--- config.mk ---
export PLATFORM = asap7
export DESIGN_NAME = button_event_queue
export DESIGN_NICKNAME = d
export VERILOG_FILES = /design/src/rtl/button_event_queue.sv
export SDC_FILE = /design/constraint.sdc
export NUM_CORES = 1
export LEC_CHECK = 0
export BUFFER_PORTS_ARGS = -buffer_cell BUFx2_ASAP7_75t_R
export CAP_MARGIN = 20
export CELL_PAD_IN_SITES_DETAIL_PLACEMENT = 0
export CELL_PAD_IN_SITES_GLOBAL_PLACEMENT = 2
export CORE_UTILIZATION = 42
export CORNER = TC
export DETAILED_ROUTE_END_ITERATION = 10
export MAX_ROUTING_LAYER = M5
export PLACE_DENSITY = 0.85
export SYNTH_ARGS = -nofsm -noshare
export SYNTH_HDL_FRONTEND = slang
export SYNTH_SLANG_ARGS = --single-unit
--- constraint.sdc ---
# times in ps, capacitances in fF
create_clock -name clock -period 430 [get_ports clock]
set_input_delay 0 -clock clock [delete_from_list [all_inputs] [get_ports clock]]
set_output_delay 0 -clock clock [all_outputs]
set_load 2 [all_outputs]
--- src/rtl/button_event_queue.sv ---
// Debounced four-button press queue read by the CPU at address 7; each poll rise pops one colour event.
// Optional BTN_OVERFLOW_CLR_EN: overflow shown in data_out bit31 and cleared by a poll rise.
module button_event_queue #(
   parameter int DEBOUNCE_CYCLES = 1000000,
   parameter int DEPTH           = 4
) (
   input  logic                     clock,
   input  logic                     reset,
   input  logic                     red_button,
   input  logic                     blue_button,
   input  logic                     green_button,
   input  logic                     yellow_button,
   input  logic                     poll,
   output logic [31:0]              data_out,
   output logic [$clog2(DEPTH):0]   pending_count,
   output logic                     overflow
);
   localparam int CW = $clog2(DEBOUNCE_CYCLES);
   localparam int AW = $clog2(DEPTH);
   localparam logic [CW-1:0] CNT_MAX = CW'(DEBOUNCE_CYCLES - 1);
   localparam logic [AW:0]   FULL_COUNT = (AW+1)'(DEPTH);

   // Bit index equals the colour code: 0 red, 1 blue, 2 green, 3 yellow.
   logic [3:0] raw;
   logic [3:0] pending_vec;
   logic [3:0] clear_sel;

   assign raw = {yellow_button, green_button, blue_button, red_button};

   generate
      for (genvar gi = 0; gi < 4; gi++) begin : g_btn
         logic          sync1_reg;
         logic          sync2_reg;
         logic          level_reg;
         logic          pending_reg;
         logic [CW-1:0] cnt_reg;
         logic          accept_rise;

         assign accept_rise     = sync2_reg & ~level_reg & (cnt_reg == CNT_MAX);
         assign pending_vec[gi] = pending_reg;

         always_ff @(posedge clock or posedge reset) begin
            if (reset) begin
               sync1_reg   <= 1'b0;
               sync2_reg   <= 1'b0;
               level_reg   <= 1'b0;
               pending_reg <= 1'b0;
               cnt_reg     <= '0;
            end else begin
               sync1_reg <= raw[gi];
               sync2_reg <= sync1_reg;
               if (sync2_reg == level_reg) begin
                  cnt_reg <= '0;
               end else if (cnt_reg == CNT_MAX) begin
                  cnt_reg   <= '0;
                  level_reg <= sync2_reg;
               end else begin
                  cnt_reg <= cnt_reg + 1'b1;
               end
               // A fresh press outranks clearing, so it is never lost behind an older push.
               if (accept_rise)
                  pending_reg <= 1'b1;
               else if (clear_sel[gi])
                  pending_reg <= 1'b0;
            end
         end
      end
   endgenerate

   logic            any_pending;
   logic [1:0]      win_idx;
   logic            poll_q_reg;
   logic            rise;
   logic            pop;
   logic            push;
   logic            drop;
   logic            empty;
   logic            full;
   logic [AW-1:0]   wr_ptr_reg;
   logic [AW-1:0]   rd_ptr_reg;
   logic [AW:0]     count_reg;
   logic            overflow_reg;
   logic [31:0]     snapshot_reg;
   logic [31:0]     head_word;
   logic [1:0]      mem [DEPTH];

   always_comb begin
      win_idx = 2'd0;
      for (int i = 3; i >= 0; i--) begin
         if (pending_vec[i])
            win_idx = 2'(i);
      end
   end

   assign any_pending = |pending_vec;
   assign clear_sel   = pending_vec & (~pending_vec + 4'd1);
   assign empty       = (count_reg == '0);
   assign full        = (count_reg == FULL_COUNT);
   assign rise        = poll & ~poll_q_reg;
   assign pop         = rise & ~empty;
   // A pop on the same edge frees the slot, so a full FIFO can still take the push.
   assign push        = any_pending & (~full | pop);
   assign drop        = any_pending & full & ~pop;

   always_comb begin
      head_word = 32'd0;
      if (!empty)
         head_word = {29'd0, 1'b1, mem[rd_ptr_reg]};
`ifdef BTN_OVERFLOW_CLR_EN
      head_word[31] = overflow_reg;
`endif
   end

   assign data_out      = (poll & poll_q_reg) ? snapshot_reg : head_word;
   assign pending_count = count_reg;
   assign overflow      = overflow_reg;

   always_ff @(posedge clock) begin
      if (push)
         mem[wr_ptr_reg] <= win_idx;
   end

   always_ff @(posedge clock or posedge reset) begin
      if (reset) begin
         poll_q_reg   <= 1'b0;
         wr_ptr_reg   <= '0;
         rd_ptr_reg   <= '0;
         count_reg    <= '0;
         overflow_reg <= 1'b0;
         snapshot_reg <= 32'd0;
      end else begin
         poll_q_reg <= poll;
         if (rise)
            snapshot_reg <= head_word;
         if (push)
            wr_ptr_reg <= wr_ptr_reg + 1'b1;
         if (pop)
            rd_ptr_reg <= rd_ptr_reg + 1'b1;
         if (push && !pop)
            count_reg <= count_reg + 1'b1;
         else if (pop && !push)
            count_reg <= count_reg - 1'b1;
`ifdef BTN_OVERFLOW_CLR_EN
         if (drop)
            overflow_reg <= 1'b1;
         else if (rise)
            overflow_reg <= 1'b0;
`else
         if (drop)
            overflow_reg <= 1'b1;
`endif
      end
   end
endmodule

==> results of run 1 <==
-- critical path: stages (launching register included) --
cell         delay, ps
DFFASRHQNx1         75
OR5x1               73
OR3x1               56
OR5x1               63
XOR2x2              40
AND2x4              18
-- kinds of logic after synthesis --
family | after synthesis | share of synthesized area
buffers and inverters | 76 | 0.05426
other | 2 | 0.001057
xor gates and xnor gates | 26 | 0.05056
AOI/OAI and AO/OA | 49 | 0.06818
and+or+nand+nor | 275 | 0.3030
DFF | 116 | 0.5229
-- worst max path at each step --
| stage | to | slack [ps] | depth (start not counted) |
|---|---|---|---|
| 5_1_grt | g_btn[2].cnt_reg[17]$_DFF_PP0_ | 73 | 5 |
| 3_3_place_gp | g_btn[2].cnt_reg[17]$_DFF_PP0_ | 92 | 5 |
| 3_5_place_dp | g_btn[2].cnt_reg[17]$_DFF_PP0_ | 89 | 5 |
| 2_1_floorplan | g_btn[2].cnt_reg[17]$_DFF_PP0_ | 111 | 6 |
| 6_report | g_btn[2].cnt_reg[17]$_DFF_PP0_ | 83 | 5 |
| 4_1_cts | g_btn[2].cnt_reg[17]$_DFF_PP0_ | 83 | 5 |
-- layer usage --
| metal | GRT usage | wire, um | vias up |
|---|---|---|---|
| M7 | - | 0 | - |
| M6 | - | 0 | 0 |
| M5 | 0.01946 | 29 | 0 |
| M4 | 0.01739 | 66 | 38 |
| M3 | 0.1257 | 643 | 160 |
| M2 | 0.1464 | 539 | 2929 |
| M1 | - | - | 2000 |
-- Yosys cell counts, types with 11 or more instances --
cell type / count / area share
AND4x1: 11 / 0.014
OR3x1: 36 / 0.038
OR4x1: 14 / 0.017
DFFASRHQNx1: 108 / 0.49
OA21x2: 13 / 0.016
AND2x2: 27 / 0.029
NAND2x1: 70 / 0.074
AND3x1: 65 / 0.069
BUFx2: 37 / 0.033
INVx1: 37 / 0.020
OAI21x1: 19 / 0.027
NOR2x1: 11 / 0.012
XOR2x2: 22 / 0.043
OR5x1: 12 / 0.017
OR2x2: 22 / 0.023
-- through the flow --
step                      setup WS (ps)  power [W]  instances  hold WS, ps
after floorplan                   110.6  0.0003393        679       -10.38
after global placement            92.21  0.0003494        756        5.535
after detailed placement          88.67  0.0003508        756        5.506
after CTS                         82.61  0.0007167        817       0.3833
after global routing              73.16  0.0007340        817       0.8332
final                             83.05  0.0007106        817        1.824
-- what timing repair did --
action,in CTS,in global routing
gates resized for setup,0,0
hold buffers,29,0
hold endpoints to repair,71,0
-- power breakdown --
group | switching (W) | total (W) | internal (W)
registers | 0.0000211 | 0.000245 | 0.000224
clock network | 0.000131 | 0.000361 | 0.000230
logic | 0.0000567 | 0.000105 | 0.0000483
total | 0.000209 | 0.000711 | 0.000502
-- final cells by class --
class,count,area share
clock buffer,26,0.04932
clock inverter,6,0.004797
inverter,37,0.01694
multi-input combinational,350,0.3589
sequential,116,0.4449
tap,102,0.03058
tie,137,0.06161
timing repair buffer,43,0.03298
==> flow_summary.yaml, run 1 <==
run_status:
  status: "finished clean"
sta:
  tightestPinTransition_ps: 241.8
  slew_headroom: 0.2443
  period_minus_slack_ps: 346.9
  finalHoldViolations: 0
  skew_ps: 4.950
  setup_viol: 0
  setup_tns_ps: 0
  max_freq_ghz: 2.882
  finalCritPeriodShare: 0.8069
  rsz0062_at_grt: "no"
  timing.final.max_slew_violations: 0
hold_path:
  hold_class: "in2async"
clocking:
  cts_root_buffer: "BUFx4"
  tritoncts: "built"
  htree_levels: 4
  path_clk_slew_ps: 14
  cts_setup_buffers: 0
  cts_buffers: 17
  clock_path_buffers: 2
  insertion_delay_ps: 82
  cts_sinks: 116
power:
  power_leakage_nw: 66.60
  powerDensity_mw_per_mm2: 7306
  ir_worst_vdd_mv: 2.281
drt:
  vias: 5127
  remaining_drc_errors: 0
  drt_iter0_drc: 153
  ant_nets: 0
  dr.pass1.iters: 3
  routed_wirelength_mm: 1.278
  via_per_inst: 6.275
  post_drt_wl_per_cell_um: 1.564
yosys:
  async_flop_share: 0.9310
  synth.avg_cell_area_um2: 0.1521
  yosysWarnings: 1
  ys_ff_latch: 116
  netlist_instances: 544
  ys_types: 32
  synthesis.area_um2: 82.76
  synth-main-ff-cell: "DFFASRHQNx1"
  ys_seq_area_frac: 0.5229
floorplanning:
  start_util: 0.4297
  io_pins: 43
  fp.dieH_um: 16.04
  rows: 51
  core-area_um2: 192.6
  die_w_um: 16.04
  dieArea_um2: 257.2
worst_setup_path:
  worstSetupPathType: "reg2reg"
  reg2reg_to: "g_btn[2].cnt_reg[17]$_DFF_PP0_"
  endpoint_kind: "register"
  r2r_cells: 5
  cp_max_fo: 9
  r2r-start: "g_btn[2].cnt_reg[0]$_DFF_PP0_"
  cp-startpoint: "g_btn[2].cnt_reg[0]$_DFF_PP0_"
  worst_ep_arrival_time_ps: 409
  start_kind: "register"
  rrSetupSlack_ps: 83
  worstPathRequired_ps: 492
placement:
  portBuffers: 13
  gp_congestion: 0.5800
  dp_hpwl_um: 880.4
  place_area_um2: 89.89
final_layout:
  nets: 709
  design_area_um2: 97.26
  largest_reg_flops: 80
  drive_gt1_frac: 0.2364
  multi_input_area_um2: 34.90
  final_core_util: 0.5050
  final_cell_mix: "108 x DFFASRHQNx1, 108 x TIEHIx1, 70 x NAND2x1"
  area_growth_pct: 17.53
  diodes: 0
  seqCellArea_um2: 43.27
  fillers: 991
global_routing:
  grt_max_degree: 58
  grt_first_pass_wirelength_mm: 2.203
  overflow: 0
  grt_pass1_vias: 5019
  track_usage: 0.08207
flow_run:
  drv_cap: 0
(Power assumes the default switching activity.)
==> inputs of run 2 (changes only) <==
--- a/config.mk
+++ b/config.mk
@@ -5,15 +5,16 @@
 export SDC_FILE = /design/constraint.sdc
 export NUM_CORES = 1
 export LEC_CHECK = 0
+export ABC_AREA = 1
 export BUFFER_PORTS_ARGS = -buffer_cell BUFx2_ASAP7_75t_R
 export CAP_MARGIN = 20
 export CELL_PAD_IN_SITES_DETAIL_PLACEMENT = 0
 export CELL_PAD_IN_SITES_GLOBAL_PLACEMENT = 2
-export CORE_UTILIZATION = 42
+export CORE_UTILIZATION = 38
 export CORNER = TC
 export DETAILED_ROUTE_END_ITERATION = 10
 export MAX_ROUTING_LAYER = M5
-export PLACE_DENSITY = 0.85
+export PLACE_DENSITY = 0.83
 export SYNTH_ARGS = -nofsm -noshare
 export SYNTH_HDL_FRONTEND = slang
 export SYNTH_SLANG_ARGS = --single-unit
==> constraint.sdc (replaced) <==
# times in ps, capacitances in fF
create_clock -name clock -period 290 [get_ports clock]
set_input_delay 0 -clock clock [delete_from_list [all_inputs] [get_ports clock]]
set_output_delay 0 -clock clock [all_outputs]
set_load 2 [all_outputs]
==> run 2 against run 1 <==
Net effect: design area increased by 19%; clock power increased by 46%; power increased by 51%; worst hold slack improved by 1.8 ps; largest power group unchanged; non-clock buffer count increased by 13.
==> flow_summary.yaml, run 2 <==
run_status:
  status: "finished clean"
drt:
  m4WireLength_um: 60
  drt_iter0_drc: 88
  wl_m3_um: 779
  ant_nets: 0
  dr.pass1.iters: 4
  via_per_inst: 5.801
  remaining_drc_errors: 0
  m2Wirelength_um: 666
  post_drt_wl_per_cell_um: 1.482
  routed_wirelength_mm: 1.547
  vias: 6056
clocking:
  cts_root_buffer: "BUFx4"
  tritoncts: "built"
  cts_sinks: 116
  clock_path_buffers: 2
  ctsResizeCount: 0
  path_clk_slew_ps: 14
  htree_levels: 4
  insertion_delay_ps: 85
  cts_buffers: 17
yosys:
  yosysWarnings: 1
  ys_types: 28
  yosysMostFrequentCell: "DFFASRHQNx1"
  async_flop_share: 0.9310
  synth_top_cell_by_area: "DFFASRHQNx1"
  synth-main-ff-cell: "DFFASRHQNx1"
  synth_top_cell_area_share: 0.4126
  ys_top_cells_by_count: "108 x DFFASRHQNx1, 107 x NOR2x1, 101 x NAND2x1"
  ys_seq_area_frac: 0.4361
  ys_ff_latch: 116
  synth.avg_cell_area_um2: 0.1348
  synthesis.area_um2: 99.22
  ys_top_cells_by_area: "DFFASRHQNx1 41%, NOR2x1 9.4%, NAND2x1 8.9%"
  netlist_instances: 736
placement:
  portBuffers: 13
  dp_hpwl_mm: 1.153
  gp_congestion: 0.5799
floorplanning:
  io_pins: 43
  core-area_um2: 256.3
  fp.dieH_um: 18.16
  start_util: 0.3870
  die_w_um: 18.16
  dieArea_um2: 329.7
  rows: 59
sta:
  finalCritPeriodShare: 0.9500
  setup_viol: 0
  rsz0062_at_grt: "no"
  skew_ps: 6.245
  finalHoldViolations: 0
  setup_tns_ps: 0
  slew_headroom: 0.6092
  timing.final.max_slew_violations: 0
  tightestPinTransition_ps: 125.1
  period_minus_slack_ps: 275.5
  max_freq_ghz: 3.630
power:
  pwr-share-seq: 0.332
  p_clk_frac: 0.492
  swShare: 0.2990
  intPower_w: 0.0007498
  power_frac_comb: 0.176
  ir_worst_vdd_mv: 5.109
  switchingPower_w: 0.0003199
  p_total_w: 0.001070
  powerDensity_mw_per_mm2: 9250
  power_leakage_nw: 77.41
global_routing:
  track_usage: 0.07963
  grt_pass1_vias: 5842
  overflow: 0
  grt_max_degree: 61
  grt_first_pass_wirelength_mm: 2.625
final_layout:
  final_cell_mix: "108 x DFFASRHQNx1, 108 x TIEHIx1, 107 x NOR2x1"
  largest_reg_flops: 80
  drive_gt1_frac: 0.1955
  area_growth_pct: 16.56
  diodes: 0
  fillers: 1365
  nets: 921
worst_setup_path:
  endpoint_kind: "output pin"
  cp_max_fo: 3
  worstSetupPathType: "reg2out"
  start_kind: "register"
  cp-startpoint: "pending_count[0]$_DFFE_PP0P_"
  worst_ep_arrival_time_ps: 276
  worstPathRequired_ps: 290
  r2r_cells: 7
  r2r-start: "g_btn[2].cnt_reg[0]$_DFF_PP0_"
flow_run:
  drv_cap: 0
hold_path:
  holdPathStages: 6
  hp-start: "yellow_button"
  hold_class: "in2reg"
==> run 2: changes by cell type after synthesis, sizes merged, moves of 12 or more <==
cell	previous run	this run
NOR2	11	117
INV	37	108
OAI21	19	37
OR5	12	0
OR4	15	0
NAND3	0	17
AOI21	3	34
OR3	36	14
NAND2	70	113
AND3	66	47
AO21	5	23
OR2	22	6
XOR2	22	10
==> run 2: power by group through the flow <==
| stage | sequential [W] | combinational, W | clock [W] |
|---|---|---|---|
| 2_1_floorplan | 0.000363 | 0.000154 | 0 |
| 3_3_place_gp | 0.000365 | 0.000175 | 0 |
| 3_5_place_dp | 0.000366 | 0.000176 | 0 |
| 4_1_cts | 0.000356 | 0.000190 | 0.000535 |
| 6_report | 0.000355 | 0.000188 | 0.000526 |
| 5_1_grt | 0.000357 | 0.000201 | 0.000553 |
==> run 2: area by class of cell <==
type	count	area, um2	area share
flip-flops and latches	116	43.27	0.3742
clock inverters	2	0.1458	0.001261
repair buffers	56	4.345	0.03757
well taps	118	3.441	0.02975
clock buffers	29	4.899	0.04236
tie cells	137	5.992	0.05182
multi-input cells	478	48.68	0.4210
inverters	108	4.870	0.04211
==> run 2: through the flow <==
stage	setup slack (ps)	hold slack, ps	area [um2]	cells	util
after floorplan	2.044	-10.38	105.1	871	-
after global placement	29.34	5.525	108.1	979	0.4217
after CTS	7.719	0.8071	115.6	1043	0.4509
after detailed placement	22.81	5.544	108.1	979	0.4217
final	14.49	3.631	115.6	1044	0.4511
after global routing	0.6622	1.175	115.6	1044	0.4511
==> run 2: critical path: stages (launching register included) <==
cell and delay, ps:
DFFASRHQNx1 74, NAND2x2 25, NOR2x1 20, NOR2x1 16
INVx1 17, OAI22x1 15, BUFx2 24
==> run 2: final timing paths <==
| path | end | slack (ps) |
|---|---|---|
| max reg2reg | g_btn[2].cnt_reg[19]$_DFF_PP0_ | 26 |
| max in group asynchronous | g_btn[0].cnt_reg[6]$_DFF_PP0_ | 215 |
| min in group asynchronous | g_btn[2].cnt_reg[13]$_DFF_PP0_ | 16 |
| max | data_out[0] | 14 |
| min | g_btn[3].sync1_reg$_DFF_PP0_ | 4 |
| min reg2reg | g_btn[1].sync2_reg$_DFF_PP0_ | 43 |
==> run 2: repair_timing <==
| item | in CTS | in global routing |
|---|---|---|
| hold buffers | 32 | 1 |
| setup buffers | 1 | 0 |
| setup endpoints to repair | 2 | 2 |
| pin swaps | 0 | 1 |
| endpoints found under the hold margin | 73 | 1 |
| gates cloned | 0 | 0 |
==> run 2: per-layer routing <==
layer,part of all wire,track usage
M5,0.027,0.01600
M2,0.43,0.1411
M3,0.50,0.1230
M6,0,-
M4,0.039,0.01908
M7,0,-
==> run 2: logic make-up (layout without fill, tap and decap cells) <==
group                  count (synthesis)  in the layout  synth area share
AO/OA/AOI/OAI                        115            115            0.1283
XOR/XNOR                              15             15           0.02425
other                                  2            137         0.0008817
AND/OR/NAND/NOR                      348            348            0.3381
flip-flops                           116            116            0.4361
buffers and inverters                140            195           0.07230
==> inputs of run 3 (changes only) <==
--- a/config.mk
+++ b/config.mk
@@ -12,6 +12,7 @@
 export CELL_PAD_IN_SITES_GLOBAL_PLACEMENT = 2
 export CORE_UTILIZATION = 38
 export CORNER = TC
+export CTS_BUF_LIST = BUFx8_ASAP7_75t_R BUFx16f_ASAP7_75t_R
 export DETAILED_ROUTE_END_ITERATION = 10
 export MAX_ROUTING_LAYER = M5
 export PLACE_DENSITY = 0.83
==> run 3 against run 2 <==
Net effect: the flow now finishes with violations (negative hold slack); sequential power barely moved; sequential share of layout area fell by 0.23 points; power rose by 8.5%; largest power group unchanged; critical path type is now reg2reg; design area rose by 0.62%; clock power rose by 17%; clock-buffer cell count fell by 12; clock skew rose by 11 ps; first-iteration DRC count fell by 26%; combinational power barely moved; via count fell by 0.58%.
==> flow_summary.yaml, run 3 (synthesis results as in run 2) <==
sta:
  rsz0062_at_grt: "no"
  finalCritPeriodShare: 0.9481
  period_minus_slack_ps: 274.9
  setup_tns_ps: 0
  skew_ps: 16.76
  fin_hold_ws_ps: -3.166
  timing.final.max_slew_violations: 0
  max_freq_ghz: 3.637
  setup_viol: 0
  slew_headroom: 0.6314
  finalHoldViolations: 4
  tightestPinTransition_ps: 118.0
floorplanning:
  die_w_um: 18.16
  fp.dieH_um: 18.16
  io_pins: 43
  rows: 59
  dieArea_um2: 329.7
  core-area_um2: 256.3
  start_util: 0.3870
power:
  powerDensity_mw_per_mm2: 9978
  power_leakage_nw: 78.95
  p_total_w: 0.001161
  ir_worst_vdd_mv: 5.589
clocking:
  tritoncts: "built"
  ctsResizeCount: 0
  cts_buffers: 17
  cts_sinks: 116
  insertion_delay_ps: 86
  clock_path_buffers: 2
  cts_root_buffer: "BUFx8"
  path_clk_slew_ps: 12
  htree_levels: 4
global_routing:
  grt_pass1_vias: 5824
  grt_first_pass_wirelength_mm: 2.624
  overflow: 0
  track_usage: 0.08003
  grt_max_degree: 61
placement:
  portBuffers: 13
  gp_congestion: 0.5799
  dp_hpwl_mm: 1.153
worst_setup_path:
  r2r-start: "g_btn[2].cnt_reg[0]$_DFF_PP0_"
  slowest_delay_ps: 71
  worst_ep_arrival_time_ps: 327
  worstPathRequired_ps: 342
  start_kind: "register"
  path_cells: "NOR2x2, NAND2x2, NOR2x2, AND2x4, AOI21x1, INVx2, AOI21x1"
  cp_max_fo: 7
  cp_slowest_cell: "DFFASRHQNx1"
  worstSetupPathType: "reg2reg"
  cp-startpoint: "g_btn[2].cnt_reg[0]$_DFF_PP0_"
  critPathBufInv: 1
  path_delay_family: "simple AND/OR/NAND/NOR gates"
  endpoint_kind: "register"
drt:
  via_per_inst: 5.789
  drt_iter0_drc: 65
  routed_wirelength_mm: 1.546
  vias: 6021
  remaining_drc_errors: 0
  dr.pass1.iters: 4
  ant_nets: 0
  post_drt_wl_per_cell_um: 1.487
hold_path:
  hold_class: "in2async"
final_layout:
  nets: 917
  drive_gt1_frac: 0.1844
  largest_reg_flops: 80
  diodes: 0
  final_cell_mix: "108 x DFFASRHQNx1, 108 x TIEHIx1, 107 x NOR2x1"
  area_growth_pct: 17.28
run_status:
  status: "finished with violations"
  violations: "negative hold slack"
flow_run:
  drv_cap: 0
[run 3: through the flow]
| stage | utilization | cells | hold slack, ps | instance area [um2] | setup slack [ps] |
|---|---|---|---|---|---|
| 5_1_grt | 0.4539 | 1040 | 0.5016 | 116.4 | 7.148 |
| 4_1_cts | 0.4539 | 1040 | 2.107 | 116.4 | 13.31 |
| 6_report | 0.4539 | 1040 | -3.166 | 116.4 | 15.05 |
| 2_1_floorplan | - | 871 | -10.38 | 105.1 | 2.044 |
| 3_3_place_gp | 0.4217 | 979 | 5.525 | 108.1 | 29.34 |
| 3_5_place_dp | 0.4217 | 979 | 5.544 | 108.1 | 22.81 |
[run 3: tightest hold or removal path, cell delays in order]
cell and delay, ps:
BUFx2 15, BUFx2 17, BUFx2 17, BUFx2 19, INVx3 9, BUFx10 33
[run 3: power by group]
part           internal [W]  switching, W
sequential         0.000334     0.0000224
clock              0.000399      0.000219
combinational     0.0000784      0.000109
total              0.000811      0.000350
[run 3: path summary, 6_finish.rpt]
path / depth (start not counted) / slack [ps] / end
setup / recovery: 7 / 15 / g_btn[2].cnt_reg[19]$_DFF_PP0_
hold / removal: 6 / -3 / g_btn[2].cnt_reg[12]$_DFF_PP0_
setup reg to reg: 7 / 15 / g_btn[2].cnt_reg[19]$_DFF_PP0_
hold reg to reg: 1 / 48 / g_btn[3].sync2_reg$_DFF_PP0_
max in group asynchronous: 6 / 229 / g_btn[1].sync2_reg$_DFF_PP0_
min in group clock: 6 / 0.08 / g_btn[1].sync1_reg$_DFF_PP0_
[run 3: timing repair]
item	CTS	global route
hold buffers	29	0
hold endpoints to repair	59	0
setup buffers	1	0
setup endpoints to repair	2	0
[run 3: per-layer routing]
layer | GRT usage | part of all wire | wire length [um]
M3 | 0.1234 | 0.50 | 775
M6 | - | 0 | 0
M7 | - | 0 | 0
M2 | 0.1400 | 0.43 | 661
M4 | 0.01836 | 0.039 | 61
M5 | 0.01911 | 0.030 | 47
[run 3: final cells by class]
cell class / count / area, um2
Tap cell: 118 / 3.441
Clock inverter: 14 / 0.7436
Clock buffer: 17 / 5.307
Sequential cell: 116 / 43.27
Fill cell: 1375 / 140.0
Timing Repair Buffer: 52 / 4.053
Inverter: 108 / 4.870
Multi-Input combinational cell: 478 / 48.68
Tie cell: 137 / 5.992
